## config.mk

```make
export PLATFORM = ihp-sg13g2
export DESIGN_NAME = pe_act_queue_flat
export DESIGN_NICKNAME = d
export VERILOG_FILES = /design/src/rtl/pe_act_queue_if.sv /design/src/rtl/pe_act_queue.sv /design/src/flat_wrapper.sv
export SDC_FILE = /design/constraint.sdc
export NUM_CORES = 1
export LEC_CHECK = 0
export BUFFER_PORTS_ARGS = -buffer_cell sg13g2_buf_4
export CAP_MARGIN = 20
export CORE_AREA = 35 35 211 214
export DETAILED_ROUTE_END_ITERATION = 16
export DIE_AREA = 0 0 246 249
export HOLD_SLACK_MARGIN = 0.05
export PLACE_DENSITY = 0.75
export SETUP_SLACK_MARGIN = 0.1
export SYNTH_ARGS = -nofsm -noshare
export SYNTH_HDL_FRONTEND = slang
export SYNTH_SLANG_ARGS = --single-unit
```

## constraint.sdc

```tcl
create_clock -name clk -period 1.9 [get_ports clk]
set_clock_uncertainty 0.05 [all_clocks]
set_input_delay 0.38 -clock clk [delete_from_list [all_inputs] [get_ports clk]]
set_output_delay 0.38 -clock clk [all_outputs]
set_load 0.05 [all_outputs]
```

## src/rtl/pe_act_queue_if.sv

```systemverilog
// Handshake and status bundle between the broadcast network (master side)
// and a per-PE activation queue (slave side).
interface pe_act_queue_if #(
  parameter int ADDR_WIDTH = 6,
  parameter int DATA_WIDTH = 16,
  parameter int DEPTH      = 8
);
  localparam int QW = ADDR_WIDTH + DATA_WIDTH;
  localparam int CW = $clog2(DEPTH + 1);

  logic          push_valid;
  logic [QW-1:0] push_data;
  logic          push_ready;
  logic          pop_act;
  logic [QW-1:0] act_out;
  logic          queue_empty;
  logic          queue_empty_next;
  logic          queue_full;
  logic          queue_afull;
  logic [CW-1:0] occupancy;
  logic [CW-1:0] term_cnt;
  logic          underflow_err;
  logic          err_clr;

  // Producer/consumer view: drives pushes, pops and error clear.
  modport master (
    output push_valid, push_data, pop_act, err_clr,
    input  push_ready, act_out, queue_empty, queue_empty_next, queue_full,
           queue_afull, occupancy, term_cnt, underflow_err
  );

  // Queue view: accepts pushes and pops, reports status.
  modport slave (
    input  push_valid, push_data, pop_act, err_clr,
    output push_ready, act_out, queue_empty, queue_empty_next, queue_full,
           queue_afull, occupancy, term_cnt, underflow_err
  );
endinterface

```

## src/rtl/pe_act_queue.sv

```systemverilog
// Per-PE activation queue: show-ahead FIFO of broadcast packets {idx, value}.
// An all-zero packet is an end-of-layer terminator; term_cnt tracks how many
// are held. queue_empty_next lets the PE FSM pop and pick its next state in
// the same cycle without waiting for the occupancy register to update.
module pe_act_queue #(
  parameter int ADDR_WIDTH   = 6,
  parameter int DATA_WIDTH   = 16,
  parameter int DEPTH        = 8,
  parameter int AFULL_THRESH = 6
) (
  input  logic           clk,
  input  logic           rst,
  pe_act_queue_if.slave  bus
);
  localparam int QW = ADDR_WIDTH + DATA_WIDTH;
  localparam int CW = $clog2(DEPTH + 1);
  localparam int PW = (DEPTH > 1) ? $clog2(DEPTH) : 1;

  logic [QW-1:0] r_mem [DEPTH];
  logic [PW-1:0] r_rdPtr;
  logic [PW-1:0] r_wrPtr;
  logic [CW-1:0] r_occ;
  logic [CW-1:0] r_termCnt;
  logic          r_underflowErr;

  logic          w_empty;
  logic          w_full;
  logic          w_pushAcc;
  logic          w_popAcc;
  logic [QW-1:0] w_head;
  logic          w_headIsTerm;
  logic          w_pushIsTerm;
  logic [CW-1:0] w_occNext;

  // Status is decoded from registered occupancy only, so push_ready never
  // depends on pop_act (no pop-to-push bypass when full).
  assign w_empty      = (r_occ == '0);
  assign w_full       = (r_occ == CW'(DEPTH));
  assign w_pushAcc    = bus.push_valid & ~w_full;
  assign w_popAcc     = bus.pop_act & ~w_empty;
  assign w_head       = r_mem[r_rdPtr];
  assign w_headIsTerm = (w_head == '0);
  assign w_pushIsTerm = (bus.push_data == '0);
  assign w_occNext    = r_occ + CW'(w_pushAcc) - CW'(w_popAcc);

  assign bus.push_ready       = ~w_full;
  assign bus.queue_empty      = w_empty;
  assign bus.queue_full       = w_full;
  assign bus.queue_afull      = (r_occ >= CW'(AFULL_THRESH));
  assign bus.queue_empty_next = (w_occNext == '0);
  assign bus.occupancy        = r_occ;
  assign bus.term_cnt         = r_termCnt;
  assign bus.underflow_err    = r_underflowErr;
  // Gate the head so stale storage never leaks out while empty.
  assign bus.act_out          = w_empty ? '0 : w_head;

  // Storage write; contents are deliberately not reset.
  always_ff @(posedge clk) begin
    if (w_pushAcc) begin
      r_mem[r_wrPtr] <= bus.push_data;
    end
  end

  // Read/write pointers, wrapping at DEPTH-1 so DEPTH need not be a power of two.
  always_ff @(posedge clk or posedge rst) begin
    if (rst) begin
      r_rdPtr <= '0;
      r_wrPtr <= '0;
    end else begin
      if (w_pushAcc) begin
        r_wrPtr <= (r_wrPtr == PW'(DEPTH - 1)) ? '0 : r_wrPtr + 1'b1;
      end
      if (w_popAcc) begin
        r_rdPtr <= (r_rdPtr == PW'(DEPTH - 1)) ? '0 : r_rdPtr + 1'b1;
      end
    end
  end

  // Occupancy follows the same next value that drives queue_empty_next.
  always_ff @(posedge clk or posedge rst) begin
    if (rst) begin
      r_occ <= '0;
    end else begin
      r_occ <= w_occNext;
    end
  end

  // Terminator count: accepted zero push adds one, popping a zero head removes one.
  always_ff @(posedge clk or posedge rst) begin
    if (rst) begin
      r_termCnt <= '0;
    end else begin
      case ({w_pushAcc & w_pushIsTerm, w_popAcc & w_headIsTerm})
        2'b10:   r_termCnt <= r_termCnt + 1'b1;
        2'b01:   r_termCnt <= r_termCnt - 1'b1;
        default: r_termCnt <= r_termCnt;
      endcase
    end
  end

  // Sticky underflow flag; a fresh underflow outranks a same-cycle clear.
  always_ff @(posedge clk or posedge rst) begin
    if (rst) begin
      r_underflowErr <= 1'b0;
    end else if (bus.pop_act & w_empty) begin
      r_underflowErr <= 1'b1;
    end else if (bus.err_clr) begin
      r_underflowErr <= 1'b0;
    end
  end
endmodule
```

## src/flat_wrapper.sv

```systemverilog
// flat-port wrapper written by rule: the top's interface ports become plain ports
module pe_act_queue_flat 
#(
  parameter int ADDR_WIDTH   = 6,
  parameter int DATA_WIDTH   = 16,
  parameter int DEPTH        = 8,
  parameter int AFULL_THRESH = 6
)
  (clk, rst, bus_push_valid, bus_push_data, bus_pop_act, bus_err_clr, bus_push_ready, bus_act_out, bus_queue_empty, bus_queue_empty_next, bus_queue_full, bus_queue_afull, bus_occupancy, bus_term_cnt, bus_underflow_err);
  pe_act_queue_if #(.ADDR_WIDTH(ADDR_WIDTH), .DATA_WIDTH(DATA_WIDTH), .DEPTH(DEPTH)) bus_i ();
  input  logic clk;
  input  logic rst;
  input wire logic [$bits(bus_i.push_valid)-1:0] bus_push_valid;
  input wire logic [$bits(bus_i.push_data)-1:0] bus_push_data;
  input wire logic [$bits(bus_i.pop_act)-1:0] bus_pop_act;
  input wire logic [$bits(bus_i.err_clr)-1:0] bus_err_clr;
  output wire logic [$bits(bus_i.push_ready)-1:0] bus_push_ready;
  output wire logic [$bits(bus_i.act_out)-1:0] bus_act_out;
  output wire logic [$bits(bus_i.queue_empty)-1:0] bus_queue_empty;
  output wire logic [$bits(bus_i.queue_empty_next)-1:0] bus_queue_empty_next;
  output wire logic [$bits(bus_i.queue_full)-1:0] bus_queue_full;
  output wire logic [$bits(bus_i.queue_afull)-1:0] bus_queue_afull;
  output wire logic [$bits(bus_i.occupancy)-1:0] bus_occupancy;
  output wire logic [$bits(bus_i.term_cnt)-1:0] bus_term_cnt;
  output wire logic [$bits(bus_i.underflow_err)-1:0] bus_underflow_err;
  assign bus_i.push_valid = bus_push_valid;
  assign bus_i.push_data = bus_push_data;
  assign bus_i.pop_act = bus_pop_act;
  assign bus_i.err_clr = bus_err_clr;
  assign bus_push_ready = bus_i.push_ready;
  assign bus_act_out = bus_i.act_out;
  assign bus_queue_empty = bus_i.queue_empty;
  assign bus_queue_empty_next = bus_i.queue_empty_next;
  assign bus_queue_full = bus_i.queue_full;
  assign bus_queue_afull = bus_i.queue_afull;
  assign bus_occupancy = bus_i.occupancy;
  assign bus_term_cnt = bus_i.term_cnt;
  assign bus_underflow_err = bus_i.underflow_err;
  pe_act_queue #(.ADDR_WIDTH(ADDR_WIDTH), .DATA_WIDTH(DATA_WIDTH), .DEPTH(DEPTH), .AFULL_THRESH(AFULL_THRESH)) u_core (.clk(clk), .rst(rst), .bus(bus_i));
endmodule
```

Yosys cells after proc, flatten, opt, wreduce, memory -nomap -nowiden:

Memories as Yosys holds them, arrays and structs flattened.
Cells that the tools add are included.

* magnitude comparators: 1
* $mul: 0
* add/sub/neg operators: 6
* muxes and demuxes: 8
* divide/modulo/power cells: 0
* shifts and indexed selects: 0
* eq/ne operators: 5
* bitwise gates (word level): 7
* reductions and logical operators: 6

Operators with widths (count)
* zero test 22 bit: 2
* 2-to-1 mux 22 bit: 1
* zero test 4 bit: 2
* case mux 4 bit (2 select lines): 1
* adder 3 x 1 -> 3 bit, second input constant: 2
* equality test 3 bit, second input constant: 2
* 2-to-1 mux 3 bit: 2
* bitwise AND 1 bit: 5
* adder 4 x 1 -> 4 bit: 1
* adder 4 x 1 -> 4 bit, second input constant: 1
* equality test 4 bit, second input constant: 1
* >= comparator 4 x 3 -> 1 bit, second input constant: 1
* 2-to-1 mux 1 bit: 4
* nonzero test 2 bit: 2
* subtractor 4 x 1 -> 4 bit: 1
* subtractor 4 x 1 -> 4 bit, second input constant: 1
* equality test 2 x 1 -> 1 bit, second input constant: 1
* equality test 2 bit, second input constant: 1
* inverter 1 bit: 2

* latch bits: 0
* logic and storage cells: 39
* ROM bits: 0
* RAM bits: 176
* bits in registers: 15
* memories kept: 1
* output and inout port bits: 36
* input port bits: 27

Memories
* u_core.r_mem: words 8, width 22, read ports 1, clocked after Yosys merged registers in 0, write ports 1, line pe_act_queue.sv:19 `logic [QW-1:0] r_mem [DEPTH];`

Depth between registers and ports, before layout:

Gate-level depths: netlist (run 1).

* depth in word-level cells: 6
* depth in mapped cells: 11
* mapped depth without buffers: 8

Least setup slack after synthesis (run 1):

OpenSTA, ideal clock, no wires.

* kind: flip-flop to flip-flop
* start point: reg u_core.r_occ[1] (netlist: u_core.bus.occupancy[1])
* end point: reg u_core.r_termCnt[3] (netlist: u_core.bus.term_cnt[3])
* clock period less this slack: 1.708 ns
* arrival time: 1.520 ns
* path buffers: 3
* setup time: 0.138 ns
* path slack: 0.192 ns
* stages on the path, launching flop included: 12
* cells stage by stage: dfrbpq_1 -> buf_8 -> nor3_2 -> nand2_2 -> inv_2 -> nand2b_1 -> or4_1 -> buf_2 -> or2_1 -> buf_4 -> nand2b_2 -> a221oi_1

* cells in the longest elaborated chain, start to end: 6

RTL lines
* from (decl): line pe_act_queue.sv:22 `logic [CW-1:0] r_occ;`
* from (signal assigned): line pe_act_queue.sv:84 `r_occ <= w_occNext;`
* zero test 4 bit (*): line pe_act_queue.sv:37 `assign w_empty = (r_occ == '0);`
* via bus_queue_empty: line flat_wrapper.sv:19 `output wire logic [$bits(bus_i.queue_empty)-1:0] bus_queue_empty;`
* inverter 1 bit (*): line pe_act_queue.sv:40 `assign w_popAcc = bus.pop_act & ~w_empty;`
* bitwise AND 1 bit (*): line pe_act_queue.sv:40
* bitwise AND 1 bit (*): line pe_act_queue.sv:93 `case ({w_pushAcc & w_pushIsTerm, w_popAcc & w_headIsTerm})`
* equality test 2 x 1 -> 1 bit / equality test 2 bit (equally long branches): line pe_act_queue.sv:93
* case mux 4 bit (2 select lines) / nonzero test 2 bit (equally long branches)
* to (signal assigned): line pe_act_queue.sv:94 `2'b10: r_termCnt <= r_termCnt + 1'b1;`
* to (signal assigned): line pe_act_queue.sv:95 `2'b01: r_termCnt <= r_termCnt - 1'b1;`
* to (signal assigned): line pe_act_queue.sv:96 `default: r_termCnt <= r_termCnt;`
* to (decl): line pe_act_queue.sv:23 `logic [CW-1:0] r_termCnt;`

The timed path passes the listed nets; every way through them passes the cells marked *.
A chain may end at the register's enable or synchronous reset.

Worst setup path after layout (run 1):

* start point: reg u_core.r_rdPtr[0]
* end point: reg u_core.r_termCnt[3] (netlist: u_core.bus.term_cnt[3])

* cells in the longest elaborated chain, start to end: 5

RTL lines
* from (decl): line pe_act_queue.sv:20 `logic [PW-1:0] r_rdPtr;`
* from (signal assigned): line pe_act_queue.sv:74 `r_rdPtr <= (r_rdPtr == PW'(DEPTH - 1)) ? '0 : r_rdPtr + 1'b1;`
* memory (8 x 22 bit) (*)
* zero test 22 bit (*): line pe_act_queue.sv:42 `assign w_headIsTerm = (w_head == '0);`
* bitwise AND 1 bit (*): line pe_act_queue.sv:93
* equality test 2 x 1 -> 1 bit / equality test 2 bit (equally long branches): line pe_act_queue.sv:93
* case mux 4 bit (2 select lines) / nonzero test 2 bit (equally long branches)

Every way passes the cells marked *; elsewhere a longest branch is shown, timed or not.

==> results of run 1 <==
logic make-up after synthesis:
logic type | share of synthesized area, %
multiplexers | 31.4
flip-flops | 55.1
AND/OR/NAND/NOR | 5.43
buffers and inverters | 5.92
AO/OA/AOI/OAI | 1.26
XOR/XNOR | 0.855
other | 0.0427
per-layer routing:
metal	global-route usage, %	vias to the layer above	part of all wire (%)	wire length [µm]
Metal5	0	-	0	0
Metal1	-	3051	-	-
Metal3	11.7	139	44	14800
Metal2	17.7	2906	53	18100
Metal4	0.133	0	3.1	1060
layout by cell type, fill, tap and decap left out, drive strengths merged:
master,n
a21o,3
a21oi,7
a221oi,2
a22oi,1
and2,24
and3,2
and4,1
buf,253
dfrbpq,191
inv,13
mux2,210
mux4,40
nand2,7
nand2b,4
nand3,7
nand4,4
nor2,6
nor2b,4
nor3,12
nor4,11
o21ai,8
or2,2
or3,2
or4,2
tiehi,176
xnor2,10
power breakdown:
group	switching [mW]	internal (mW)
Sequential	0.792	8.18
Clock	1.23	2.50
Combinational	3.72	5.17
Total	5.74	15.8
what timing repair did:
action,in CTS,in global routing
setup buffers,23,23
pin swaps,3,12
endpoints found under the hold margin,0,0
gates resized for setup,60,32
setup endpoints to repair,25,35
final timing paths:
| kind | startpoint | to | slack (ps) | depth (start not counted) |
|---|---|---|---|---|
| max | u_core.r_rdPtr[0]$_DFFE_PP0P_ | u_core.bus.term_cnt[3]$_DFFE_PP0P_ | 50 | 12 |
| min | bus_pop_act | u_core.bus.underflow_err$_DFFE_PP0P_ | 170 | 3 |
| max reg2reg | u_core.r_rdPtr[0]$_DFFE_PP0P_ | u_core.bus.term_cnt[3]$_DFFE_PP0P_ | 50 | 12 |
| min reg2reg | u_core.r_wrPtr[0]$_DFFE_PP0P_ | u_core.r_wrPtr[0]$_DFFE_PP0P_ | 250 | 1 |
| max in group asynchronous | rst | u_core.r_rdPtr[0]$_DFFE_PP0P_ | 1210 | 3 |
| min in group asynchronous | rst | u_core.bus.occupancy[3]$_DFF_PP0_ | 250 | 2 |
worst max-delay path: stages, from the launching register on:
cell             delay, ps
sg13g2_dfrbpq_2        200
sg13g2_buf_8            90
sg13g2_buf_16           80
sg13g2_buf_16           70
sg13g2_mux4_1          220
sg13g2_mux2_1          130
sg13g2_buf_4            80
sg13g2_nor4_2           90
sg13g2_buf_2           130
sg13g2_buf_1            80
sg13g2_nand4_1         190
sg13g2_o21ai_1         170
sg13g2_a221oi_1        120
cell type report:
class,instances,area [µm²]
clock inverter,1,5.44
fill,1222,8790
multi-input combinational,369,6670
timing repair buffer,204,2870
clock buffer,49,1500
sequential,191,9360
tie,176,1280
inverter,12,68.9
Yosys cell counts:
master,instances,area (µm²)
sg13g2_mux2_1,210,3810
sg13g2_a221oi_1,2,29.0
sg13g2_xnor2_1,10,145
sg13g2_nor4_1,7,76.2
sg13g2_o21ai_1,8,72.6
sg13g2_and2_1,24,218
sg13g2_nand2_1,6,43.5
sg13g2_nor3_2,5,81.6
sg13g2_a21o_1,3,38.1
sg13g2_tiehi,1,7.26
sg13g2_mux4_1,40,1520
sg13g2_nor4_2,4,87.1
sg13g2_or3_1,2,25.4
sg13g2_nor3_1,7,63.5
sg13g2_inv_1,10,54.4
sg13g2_dfrbpq_1,191,9360
sg13g2_buf_8,9,212
sg13g2_nand2_2,1,10.9
sg13g2_nand3_1,7,63.5
sg13g2_and4_1,1,14.5
sg13g2_or2_1,2,18.1
sg13g2_and3_1,2,25.4
sg13g2_or4_1,2,29.0
sg13g2_nor2_1,6,43.5
sg13g2_nand4_1,4,43.5
sg13g2_a21oi_1,7,63.5
sg13g2_buf_4,3,43.5
sg13g2_a22oi_1,1,10.8
sg13g2_buf_16,5,227
sg13g2_nand2b_1,3,27.2
sg13g2_buf_1,30,218
sg13g2_nand2b_2,1,14.5
sg13g2_nor2b_1,4,36.3
sg13g2_inv_2,2,14.5
sg13g2_buf_2,26,236
flip-flops by register name, indices dropped and copies added, names as in the netlist:
name	flops
u_core.r_wrPtr	3
u_core.r_rdPtr	3
u_core.bus.occupancy	4
u_core.bus.underflow_err	1
u_core.r_mem	176
u_core.bus.term_cnt	4
per-stage QoR:
stage | hold WS [ps] | setup TNS [ps]
2_1_floorplan | 218 | 0
3_3_place_gp | 231 | 0
3_5_place_dp | 242 | 0
4_1_cts | 149 | 0
5_1_grt | 141 | -240
6_report | 172 | 0
==> Flow_metrics.wiki, run 1 <==
{| class="wikitable"
! Metric !! Value
|-
| Result of the run || complete, but fails checks
|-
| Failing checks || fanout limit
|-
| Number of H-tree branching levels || 5
|-
| Worst setup path category || flop to flop
|-
| Number of input and output port buffers inserted || between 60 and 70
|-
| Worst endpoint required time || 2090 ps
|-
| Minimum setup slack in the final design || between 40 and 50 ps
|-
| Period utilization || a little over nine tenths
|-
| Effective utilization at floorplan || between 50% and 60%
|-
| Detailed-route wire length || ~34000 µm
|-
| Rel. slew slack || between 80% and 90%
|-
| Achievable clock frequency || 540 MHz
|-
| Total of warnings raised by yosys || 1
|-
| # nets final || 1030
|-
| X dimension of the die || ~250 µm
|-
| Number of violations of the max-capacitance limit || 0
|-
| Clock buffer depth || 3
|-
| Arrival time of data at the critical path endpoint || 2040 ps
|-
| Power density over the cells || between 900 and 1000 nW/µm²
|-
| Transition at the pin with the smallest max-transition slack || roughly 330 ps
|-
| All-layer global routing usage || 7.23%
|-
| Netlist area before placement || around 17000 µm²
|-
| Global placer's final weighted congestion || 0.523
|-
| Clock insertion delay at the later pin of the skew report || 370 ps
|-
| Critical Path Sink Type || flop
|-
| Kind of start point of the critical path || flop
|-
| CTS sink count || between 150 and 200
|-
| Gate count of the mapped netlist || ~650
|-
| Syn_area_per_cell || 26.3 µm²
|-
| Post-layout utilization of the core || 71.2%
|-
| Clock buffer count from CTS || 49
|-
| Hpwl dp || between 20000 and 30000 µm
|-
| Routed length per placed instance || roughly 34 µm
|-
| Die Footprint || approximately 61000 µm²
|-
| CP max FO || 5
|-
| First-pass detailed-route iteration total || 4
|-
| Top-level I/O count || 63
|-
| Post-synthesis register bit count || approximately 190
|-
| CTS Root Cell || sg13g2_buf_8
|-
| Count of unresolved DRC violations after routing || 0
|-
| Distinct cells, synth || 35
|-
| Register clock-pin slew on the reported worst setup and hold paths || ~30 ps
|-
| Final Total Pwr || approximately 22 mW
|-
| Number of max-fanout violations in the final report || 1
|-
| Remaining Overflow, GRT || 0
|-
| Setup-violating endpoint count in the final report || 0
|-
| Final Slew Violations || 0
|-
| Final count of hold timing violations || 0
|-
| Number of rows created at floorplan || 46
|-
| Number of antenna cells inserted || 0
|-
| Post-route cell area || 21800 µm²
|-
| Path category of the worst min-delay check || input pin to flop
|-
| Share of final-layout standard cells stronger than drive strength 1 || approximately a fifth
|-
| Chip Height || 249 µm
|-
| TritonCTS clock tree || built
|-
| Antenna Nets Post-Route || 0
|-
| Cell Count Post-Placement || about 900
|-
| Post-layout minimum cycle time || between 1500 and 2000 ps
|-
| Starting DRT DRC Count || 369
|-
| Total leakage power || around 750 nW
|-
| Vias per cell || approximately 6
|-
| Fraction of the yosys area taken by sequential cells || 55.1%
|-
| Worst vdd rail ir drop || around 0.012 V
|-
| Area of the placeable core || roughly 31000 µm²
|-
| Setup repair after global routing missed its margin || true
|-
| Total via count in the routed design || 6096
|-
| Area Overhead vs Synth || 28.1%
|-
| Worst slack at placement || 10.4 ps
|-
| Non-filler instance count after layout || around 1k
|-
| Global-route wire length before repair || approximately 50000 µm
|-
| Via count of the first global-routing pass || about 6.6k
|-
| Well-tap cell count || 0
|-
| Number of antenna violations at the first check in global routing || 0
|-
| Maximum number of pins on one net before global-route repair || 17
|-
| Post-cts hold buffer count || 0
|-
| Instance area after placement || around 19000 µm²
|}
Power figures use the tool's default switching activity.
==> run 2: changes to the inputs <==
Settings changed: BUFFER_PORTS_ARGS -buffer_cell sg13g2_buf_4 to -buffer_cell sg13g2_buf_2, GPL_ROUTABILITY_DRIVEN set to 0.
==> run 2 against run 1 <==
  * The run still ends with fanout limit unresolved
  * Clock-buffer cell count did not move
  * Combinational power fell by 2%
  * Critical path depth fell by 6
  * Via count fell by 1.2%
  * Sequential power barely moved
  * Routed wire length fell by 0.95%
  * First-iteration DRC count fell by 38%
  * Core utilization fell by 0.97 points
  * Sequential cell count did not move
  * Fmax rose by 0.55%
  * Highest routed layer unchanged
==> Flow_metrics.wiki, run 2 (synthesis results as in run 1) <==
{| class="wikitable"
! Metric !! Value
|-
| Kind of start point of the critical path || flop
|-
| Critical Path Sink Type || primary output
|-
| Power density over the cells || 1000 nW/µm² (+0.76%)
|-
| FF-to-FF path depth || 9 (-3)
|-
| Worst setup path category || flop to primary output
|-
| Final Total Pwr || 21.5 mW (-0.61%)
|-
| Clock insertion delay at the later pin of the skew report || 380 ps (about the same)
|-
| Setup-violating endpoint count in the final report || 0 (unchanged)
|-
| Area of combinational cells with multiple inputs || 6690 µm² (+0.22%)
|-
| Die Footprint || 61300 µm² (unchanged)
|-
| Global-route wire length before repair || 50100 µm (-0.57%)
|-
| Reg-to-Reg Start || u_core.r_rdPtr[0]$_DFFE_PP0P_
|-
| Final Slew Violations || 0 (unchanged)
|-
| Remaining Overflow, GRT || 0 (unchanged)
|-
| Largest delay contributor family on the critical path || multiplexers
|-
| Worst vdd rail ir drop || 0.0112 V (-4.7%)
|-
| Total leakage power || 763 nW (+1.6%)
|-
| Post-cts hold buffer count || 0 (unchanged)
|-
| Chip Height || 249 µm (unchanged)
|-
| Area of the placeable core || 30500 µm² (unchanged)
|-
| Worst-path cell chain || buf_16 > buf_1 > mux4_1 > mux2_1 > and2_1 > buf_4
|-
| Clock buffer count from CTS || 49 (unchanged)
|-
| Number of violations of the max-capacitance limit || 0 (unchanged)
|-
| Worst slack at placement || -7.55 ps (-18.0 ps)
|-
| Rel. slew slack || 88.8% (+2.0 points)
|-
| Vias per cell || 6.10 (+0.32%)
|-
| Most frequent standard cell in the layout excluding fill and tap cells || sg13g2_mux2_1
|-
| Result of the run || complete, but fails checks
|-
| Maximum number of pins on one net before global-route repair || 17 (unchanged)
|-
| Path category of the worst min-delay check || input pin to flop
|-
| Share of final-layout standard cells stronger than drive strength 1 || 20.7% (-0.090 points)
|-
| Starting DRT DRC Count || 229 (-38%)
|-
| Antenna Nets Post-Route || 0 (unchanged)
|-
| Final count of hold timing violations || 0 (unchanged)
|-
| X dimension of the die || 246 µm (unchanged)
|-
| Number of buffers and inverters on the critical path || 3 (-3)
|-
| Worst setup path endpoint || bus_act_out[8]
|-
| Fin Hold WS || 198 ps (+26.4 ps)
|-
| Transition at the pin with the smallest max-transition slack || 280 ps (-50.7 ps)
|-
| Top-level I/O count || 63 (unchanged)
|-
| Detailed-route wire length || 33700 µm (-0.95%)
|-
| Number of rows created at floorplan || 46 (unchanged)
|-
| Achievable clock frequency || 543 MHz (+0.55%)
|-
| Routed length per placed instance || 34.2 µm (+0.55%)
|-
| First-pass detailed-route iteration total || 4 (unchanged)
|-
| Flip-flop count of the largest register after layout || 176 (unchanged)
|-
| Period utilization || 96.9% (-0.54 points)
|-
| Well-tap cell count || 0 (unchanged)
|-
| Number of antenna violations at the first check in global routing || 0 (unchanged)
|-
| CTS Root Cell || sg13g2_buf_8
|-
| Number of H-tree branching levels || 5 (unchanged)
|-
| Via count of the first global-routing pass || 6604 (-0.030%)
|-
| Count of unresolved DRC violations after routing || 0 (unchanged)
|-
| Worst endpoint required time || 1470 ps (-620 ps)
|-
| All-layer global routing usage || 7.19% (-0.040 points)
|-
| Number of input and output port buffers inserted || 62 (unchanged)
|-
| Fill cell count || 1257 (+2.9%)
|-
| Post-route cell area || 21500 µm² (-1.4%)
|-
| Failing checks || fanout limit
|-
| Hpwl dp || 25500 µm (+1.4%)
|-
| Register with the most flip-flops || u_core.r_mem
|-
| CP max stage cell || sg13g2_mux4_1
|-
| Delay of the slowest cell on the worst path || 250 ps (+30 ps)
|-
| Area Overhead vs Synth || 26.4%
|-
| Arrival time of data at the critical path endpoint || 1410 ps (-630 ps)
|-
| Clock buffer depth || 3 (unchanged)
|-
| TritonCTS clock tree || built
|-
| Post-layout minimum cycle time || 1840 ps (-10.2 ps)
|-
| Storage element area || 9360 µm² (about the same)
|-
| CTS sink count || 191 (unchanged)
|-
| Minimum setup slack in the final design || 58.8 ps (+10.2 ps)
|-
| Setup repair after global routing missed its margin || true
|-
| Instance area after placement || 18800 µm² (-1.8%)
|-
| Number of max-fanout violations in the final report || 1 (unchanged)
|-
| Most frequent cells in the layout || sg13g2_mux2_1 (203), sg13g2_dfrbpq_1 (188), sg13g2_tiehi (176), sg13g2_buf_1 (80), sg13g2_buf_8 (61)
|-
| Number of antenna cells inserted || 0 (unchanged)
|-
| Register clock-pin slew on the reported worst setup and hold paths || 30 ps (about the same)
|-
| # nets final || 1015 (-1.5%)
|-
| Worst reg2reg setup slack || 80 ps (+30 ps)
|-
| Endpoint of the worst-slack reg-to-reg timing path || u_core.bus.term_cnt[2]$_DFFE_PP0P_
|-
| Total via count in the routed design || 6024 (-1.2%)
|-
| Path length in cells of the critical path || 6 (-6)
|-
| CP max FO || 8 (+3)
|-
| Effective utilization at floorplan || 55.6% (unchanged)
|-
| First element of the critical path || u_core.r_rdPtr[0]$_DFFE_PP0P_
|}
## run 2: cell count changes in the layout (fill, tap and decap cells not counted), moves of 2 or more
cell,previous run,this run
sg13g2_buf_1,87,80
sg13g2_buf_16,26,31
sg13g2_buf_2,18,59
sg13g2_buf_4,53,7
sg13g2_buf_8,69,61
sg13g2_mux2_1,205,203
sg13g2_mux2_2,5,7
## run 2: cell type report
cell class,instances,area share [%]
flip-flops and latches,191,43.6
repair buffers,189,11.9
clock inverters,1,0.0254
multi-input cells,369,31.2
tie cells,176,5.95
clock buffers,49,7.01
inverters,12,0.321
## run 2: how the worst min path moves through the flow
stage / startpoint / endpoint / slack [ps] / cells past startpoint
after floorplan: u_core.r_wrPtr[0]$_DFFE_PP0P_ / u_core.r_wrPtr[0]$_DFFE_PP0P_ / 220 / 1
after global placement: u_core.r_wrPtr[0]$_DFFE_PP0P_ / u_core.r_wrPtr[0]$_DFFE_PP0P_ / 230 / 1
after detailed placement: u_core.r_wrPtr[0]$_DFFE_PP0P_ / u_core.r_wrPtr[0]$_DFFE_PP0P_ / 240 / 1
after CTS: bus_push_valid / u_core.bus.occupancy[1]$_DFF_PP0_ / 170 / 3
after global routing: bus_push_valid / u_core.bus.occupancy[1]$_DFF_PP0_ / 190 / 3
final: bus_push_valid / u_core.bus.occupancy[1]$_DFF_PP0_ / 200 / 3
## run 2: repair_timing
| item | in CTS | in global routing |
|---|---|---|
| setup endpoints to repair | 24 | 53 |
| gates resized for setup | 86 | 38 |
| pin swaps | 1 | 5 |
| setup buffers | 16 | 14 |
## run 2: power by group
group | switching (mW) | internal [mW] | total [mW]
registers | 0.813 | 8.17 | 8.99
clock network | 1.23 | 2.50 | 3.73
logic | 3.69 | 5.05 | 8.74
## run 2: worst register-to-register path, stage delays in order, from the launching register on
cell	delay, ps
sg13g2_dfrbpq_2	200
sg13g2_buf_16	90
sg13g2_buf_8	80
sg13g2_buf_16	70
sg13g2_mux4_1	220
sg13g2_mux2_1	140
sg13g2_or4_1	310
sg13g2_or2_1	190
sg13g2_nand2b_2	160
sg13g2_a221oi_1	160
## run 2: layer usage
metal | vias up | track usage (%) | wire length (µm)
Metal1 | 3045 | - | -
Metal5 | - | 0 | 0
Metal3 | 124 | 11.6 | 14800
Metal2 | 2855 | 17.3 | 17800
Metal4 | 0 | 0.421 | 1050
## run 2: stage by stage
stage	std cells	setup TNS, ps	utilization, %
2_1_floorplan	821	0	-
3_3_place_gp	907	0	61.4
3_5_place_dp	907	-7.55	61.4
4_1_cts	973	0	68.6
5_1_grt	987	-53.8	70.3
6_report	987	0	70.3
==> run 3: changes to the inputs <==
Settings changed: SLEW_MARGIN set to 20.
Clock period 1.9 ns to 2.3 ns, I/O delays scaled along.
==> run 3 against run 2 <==
  * The flow still finishes with violations (fanout limit)
  * Power decreased by 26%
  * Worst hold slack improved by 50 ps
  * Die area unchanged
  * Critical path depth unchanged
  * Register-to-register slack improved by 310 ps
  * Critical path type unchanged
  * Largest cell class unchanged
  * Largest power group unchanged
==> Flow_metrics.wiki, run 3 (synthesis results as in run 1) <==
{| class="wikitable"
! Metric !! Value
|-
| Result of the run || complete, but fails checks
|-
| Failing checks || fanout limit
|-
| CTS Root Cell || sg13g2_buf_8
|-
| Final Slew Violations || 0 (unchanged)
|-
| CTS sink count || 191 (unchanged)
|-
| Share of final-layout standard cells stronger than drive strength 1 || 15.5% (-5.2 points)
|-
| Worst vdd rail ir drop || 0.00991 V (-12%)
|-
| Post-cts hold buffer count || 0 (unchanged)
|-
| Via count of the first global-routing pass || 6376 (-3.5%)
|-
| Critical Path Sink Type || primary output
|-
| Worst endpoint required time || 1790 ps (+320 ps)
|-
| Total via count in the routed design || 5725 (-5.0%)
|-
| Count of unresolved DRC violations after routing || 0 (unchanged)
|-
| Proportion of total power due to net switching || 27.3% (+0.55 points)
|-
| # nets final || 969 (-4.5%)
|-
| Most frequent standard cell in the layout excluding fill and tap cells || sg13g2_mux2_1
|-
| Effective utilization at floorplan || 55.6% (unchanged)
|-
| CP max FO || 6 (-2)
|-
| Maximum number of pins on one net before global-route repair || 17 (unchanged)
|-
| Routed length per placed instance || 34.4 µm (+0.54%)
|-
| X dimension of the die || 246 µm (unchanged)
|-
| Detailed-route wire length || 32300 µm (-4.1%)
|-
| Metal2 routed wirelength after detailed routing || 17200 µm (-3.5%)
|-
| Post-layout minimum cycle time || about 2100 ps
|-
| Period utilization || roughly 90%
|-
| Fraction of power consumed by sequential logic || 46.3% (+4.4 points)
|-
| Flip-flop count of the largest register after layout || 176 (unchanged)
|-
| Worst setup path endpoint || bus_act_out[14]
|-
| Area Overhead vs Synth || 18.0%
|-
| Remaining Overflow, GRT || 0 (unchanged)
|-
| Well-tap cell count || 0 (unchanged)
|-
| Cell Count Post-Placement || 891 (-1.8%)
|-
| Chip Height || 249 µm (unchanged)
|-
| Endpoint of the worst-slack reg-to-reg timing path || u_core.r_mem[5][13]$_DFFE_PP_
|-
| Number of input and output port buffers inserted || 62 (unchanged)
|-
| Fill cell count || 1364 (+8.5%)
|-
| Internal portion of total power || 11.6 mW (-26%)
|-
| Rel. slew slack || 80.3% (-8.5 points)
|-
| Clock buffer count from CTS || 49 (unchanged)
|-
| Path category of the worst min-delay check || flop to flop
|-
| Number of max-fanout violations in the final report || 1 (unchanged)
|-
| Logic gate share of total power || 34.5% (-6.2 points)
|-
| Setup-violating endpoint count in the final report || 0 (unchanged)
|-
| Number of rows created at floorplan || 46 (unchanged)
|-
| Hold-critical path depth || 1 (-2)
|-
| Number of antenna violations at the first check in global routing || 0 (unchanged)
|-
| First-pass detailed-route iteration total || 4 (unchanged)
|-
| Setup repair after global routing missed its margin || false
|-
| FF-to-FF path depth || 7 (-2)
|-
| Top-level I/O count || 63 (unchanged)
|-
| Global-route wire length before repair || 48500 µm (-3.1%)
|-
| Kind of start point of the critical path || flop
|-
| Hpwl dp || 24800 µm (-2.8%)
|-
| Arrival time of data at the critical path endpoint || 1580 ps (+170 ps)
|-
| Power spent charging and discharging nets || 4.36 mW (-24%)
|-
| Area of the placeable core || 30500 µm² (unchanged)
|-
| Most frequent cells in the layout || sg13g2_mux2_1 (210), sg13g2_dfrbpq_1 (190), sg13g2_tiehi (176), sg13g2_buf_2 (78), sg13g2_buf_1 (60)
|-
| Reg-to-Reg Start || u_core.bus.occupancy[2]$_DFF_PP0_
|-
| Starting DRT DRC Count || 348 (+52%)
|-
| Clock buffer depth || 3 (unchanged)
|-
| Clock insertion delay at the later pin of the skew report || 370 ps (about the same)
|-
| Register with the most flip-flops || u_core.r_mem
|-
| Antenna Nets Post-Route || 0 (unchanged)
|-
| Power density over the cells || 797 nW/µm² (-20%)
|-
| Worst reg2reg setup slack || 390 ps (+310 ps)
|-
| Achievable clock frequency || ~480 MHz
|-
| First element of the critical path || u_core.r_rdPtr[0]$_DFFE_PP0P_
|-
| Total leakage power || 809 nW (+6.1%)
|-
| All-layer global routing usage || 7.00% (-0.19 points)
|-
| Number of violations of the max-capacitance limit || 0 (unchanged)
|-
| Clock Power Share || 19.2% (+1.8 points)
|-
| Routed length on Metal3 || 14300 µm (-3.5%)
|-
| Die Footprint || 61300 µm² (unchanged)
|-
| Count of cells resized by post-cts repair || 1 (-99%)
|-
| Non-filler instance count after layout || 941 (-4.7%)
|-
| Register clock-pin slew on the reported worst setup and hold paths || 30 ps (about the same)
|-
| Setup Total Neg Slack || 0 ps (unchanged)
|-
| Total setup buffers inserted after CTS || 0 (-16)
|-
| TritonCTS clock tree || built
|-
| Vias per cell || 6.08 (-0.32%)
|-
| Final count of hold timing violations || 0 (unchanged)
|-
| Number of antenna cells inserted || 0 (unchanged)
|-
| Number of H-tree branching levels || 5 (unchanged)
|-
| Worst setup path category || flop to primary output
|-
| Wire length on Metal4 || 789 µm (-25%)
|-
| Transition at the pin with the smallest max-transition slack || 493 ps (+213 ps)
|}
[run 3: cell count changes in the layout (fill, tap and decap cells not counted), sizes merged]
| cell | previous run | this run |
|---|---|---|
| buf | 238 | 192 |
[run 3: power groups by stage]
| stage | Sequential, mW | Combinational (mW) | Clock [mW] |
|---|---|---|---|
| floorplan | 7.21 | 4.50 | 0 |
| global placement | 7.36 | 5.47 | 0 |
| detailed placement | 7.43 | 5.54 | 0 |
| CTS | 7.40 | 5.59 | 3.09 |
| global route | 7.51 | 5.89 | 3.23 |
| finish | 7.39 | 5.51 | 3.06 |
[run 3: layout make-up]
cell class / instances / area, µm² / area share [%]
clock inverter: 1 / 5.44 / 0.0272
inverter: 12 / 68.9 / 0.344
clock buffer: 49 / 1500 / 7.50
tie: 176 / 1280 / 6.37
multi-input combinational: 369 / 6620 / 33.0
timing repair buffer: 143 / 1220 / 6.06
sequential: 191 / 9360 / 46.7
[run 3: metal layers]
layer	global-route usage, %	share of wire [%]
Metal2	17.4	53
Metal3	11.1	44
Metal4	0.133	2.4
Metal5	0	0
[run 3: worst min-delay path by stage]
stage,slack (ps),from,to
floorplan,220,u_core.r_wrPtr[0]$_DFFE_PP0P_,u_core.r_wrPtr[0]$_DFFE_PP0P_
global route,250,bus_push_valid,u_core.bus.occupancy[1]$_DFF_PP0_
detailed placement,240,u_core.r_wrPtr[0]$_DFFE_PP0P_,u_core.r_wrPtr[0]$_DFFE_PP0P_
global placement,230,u_core.r_wrPtr[0]$_DFFE_PP0P_,u_core.r_wrPtr[0]$_DFFE_PP0P_
CTS,250,u_core.r_wrPtr[0]$_DFFE_PP0P_,u_core.r_wrPtr[0]$_DFFE_PP0P_
finish,250,u_core.r_wrPtr[0]$_DFFE_PP0P_,u_core.r_wrPtr[0]$_DFFE_PP0P_
[run 3: per-stage QoR]
stage	worst slack (ps)	hold slack [ps]	utilization (%)	area, µm²	power [mW]
3_3_place_gp	354	231	60.6	18500	12.8
6_report	211	248	65.6	20000	16.0
5_1_grt	113	252	65.6	20000	16.6
3_5_place_dp	307	241	60.6	18500	13.0
4_1_cts	102	250	65.6	20000	16.1
2_1_floorplan	592	218	-	18300	11.7
[run 3: critical path: stages, from the launching register on]
cell and delay [ps]:
sg13g2_dfrbpq_1 230, sg13g2_buf_4 170, sg13g2_buf_1 170, sg13g2_mux4_1 260, sg13g2_mux2_1 140, sg13g2_and2_1 90
sg13g2_buf_2 140
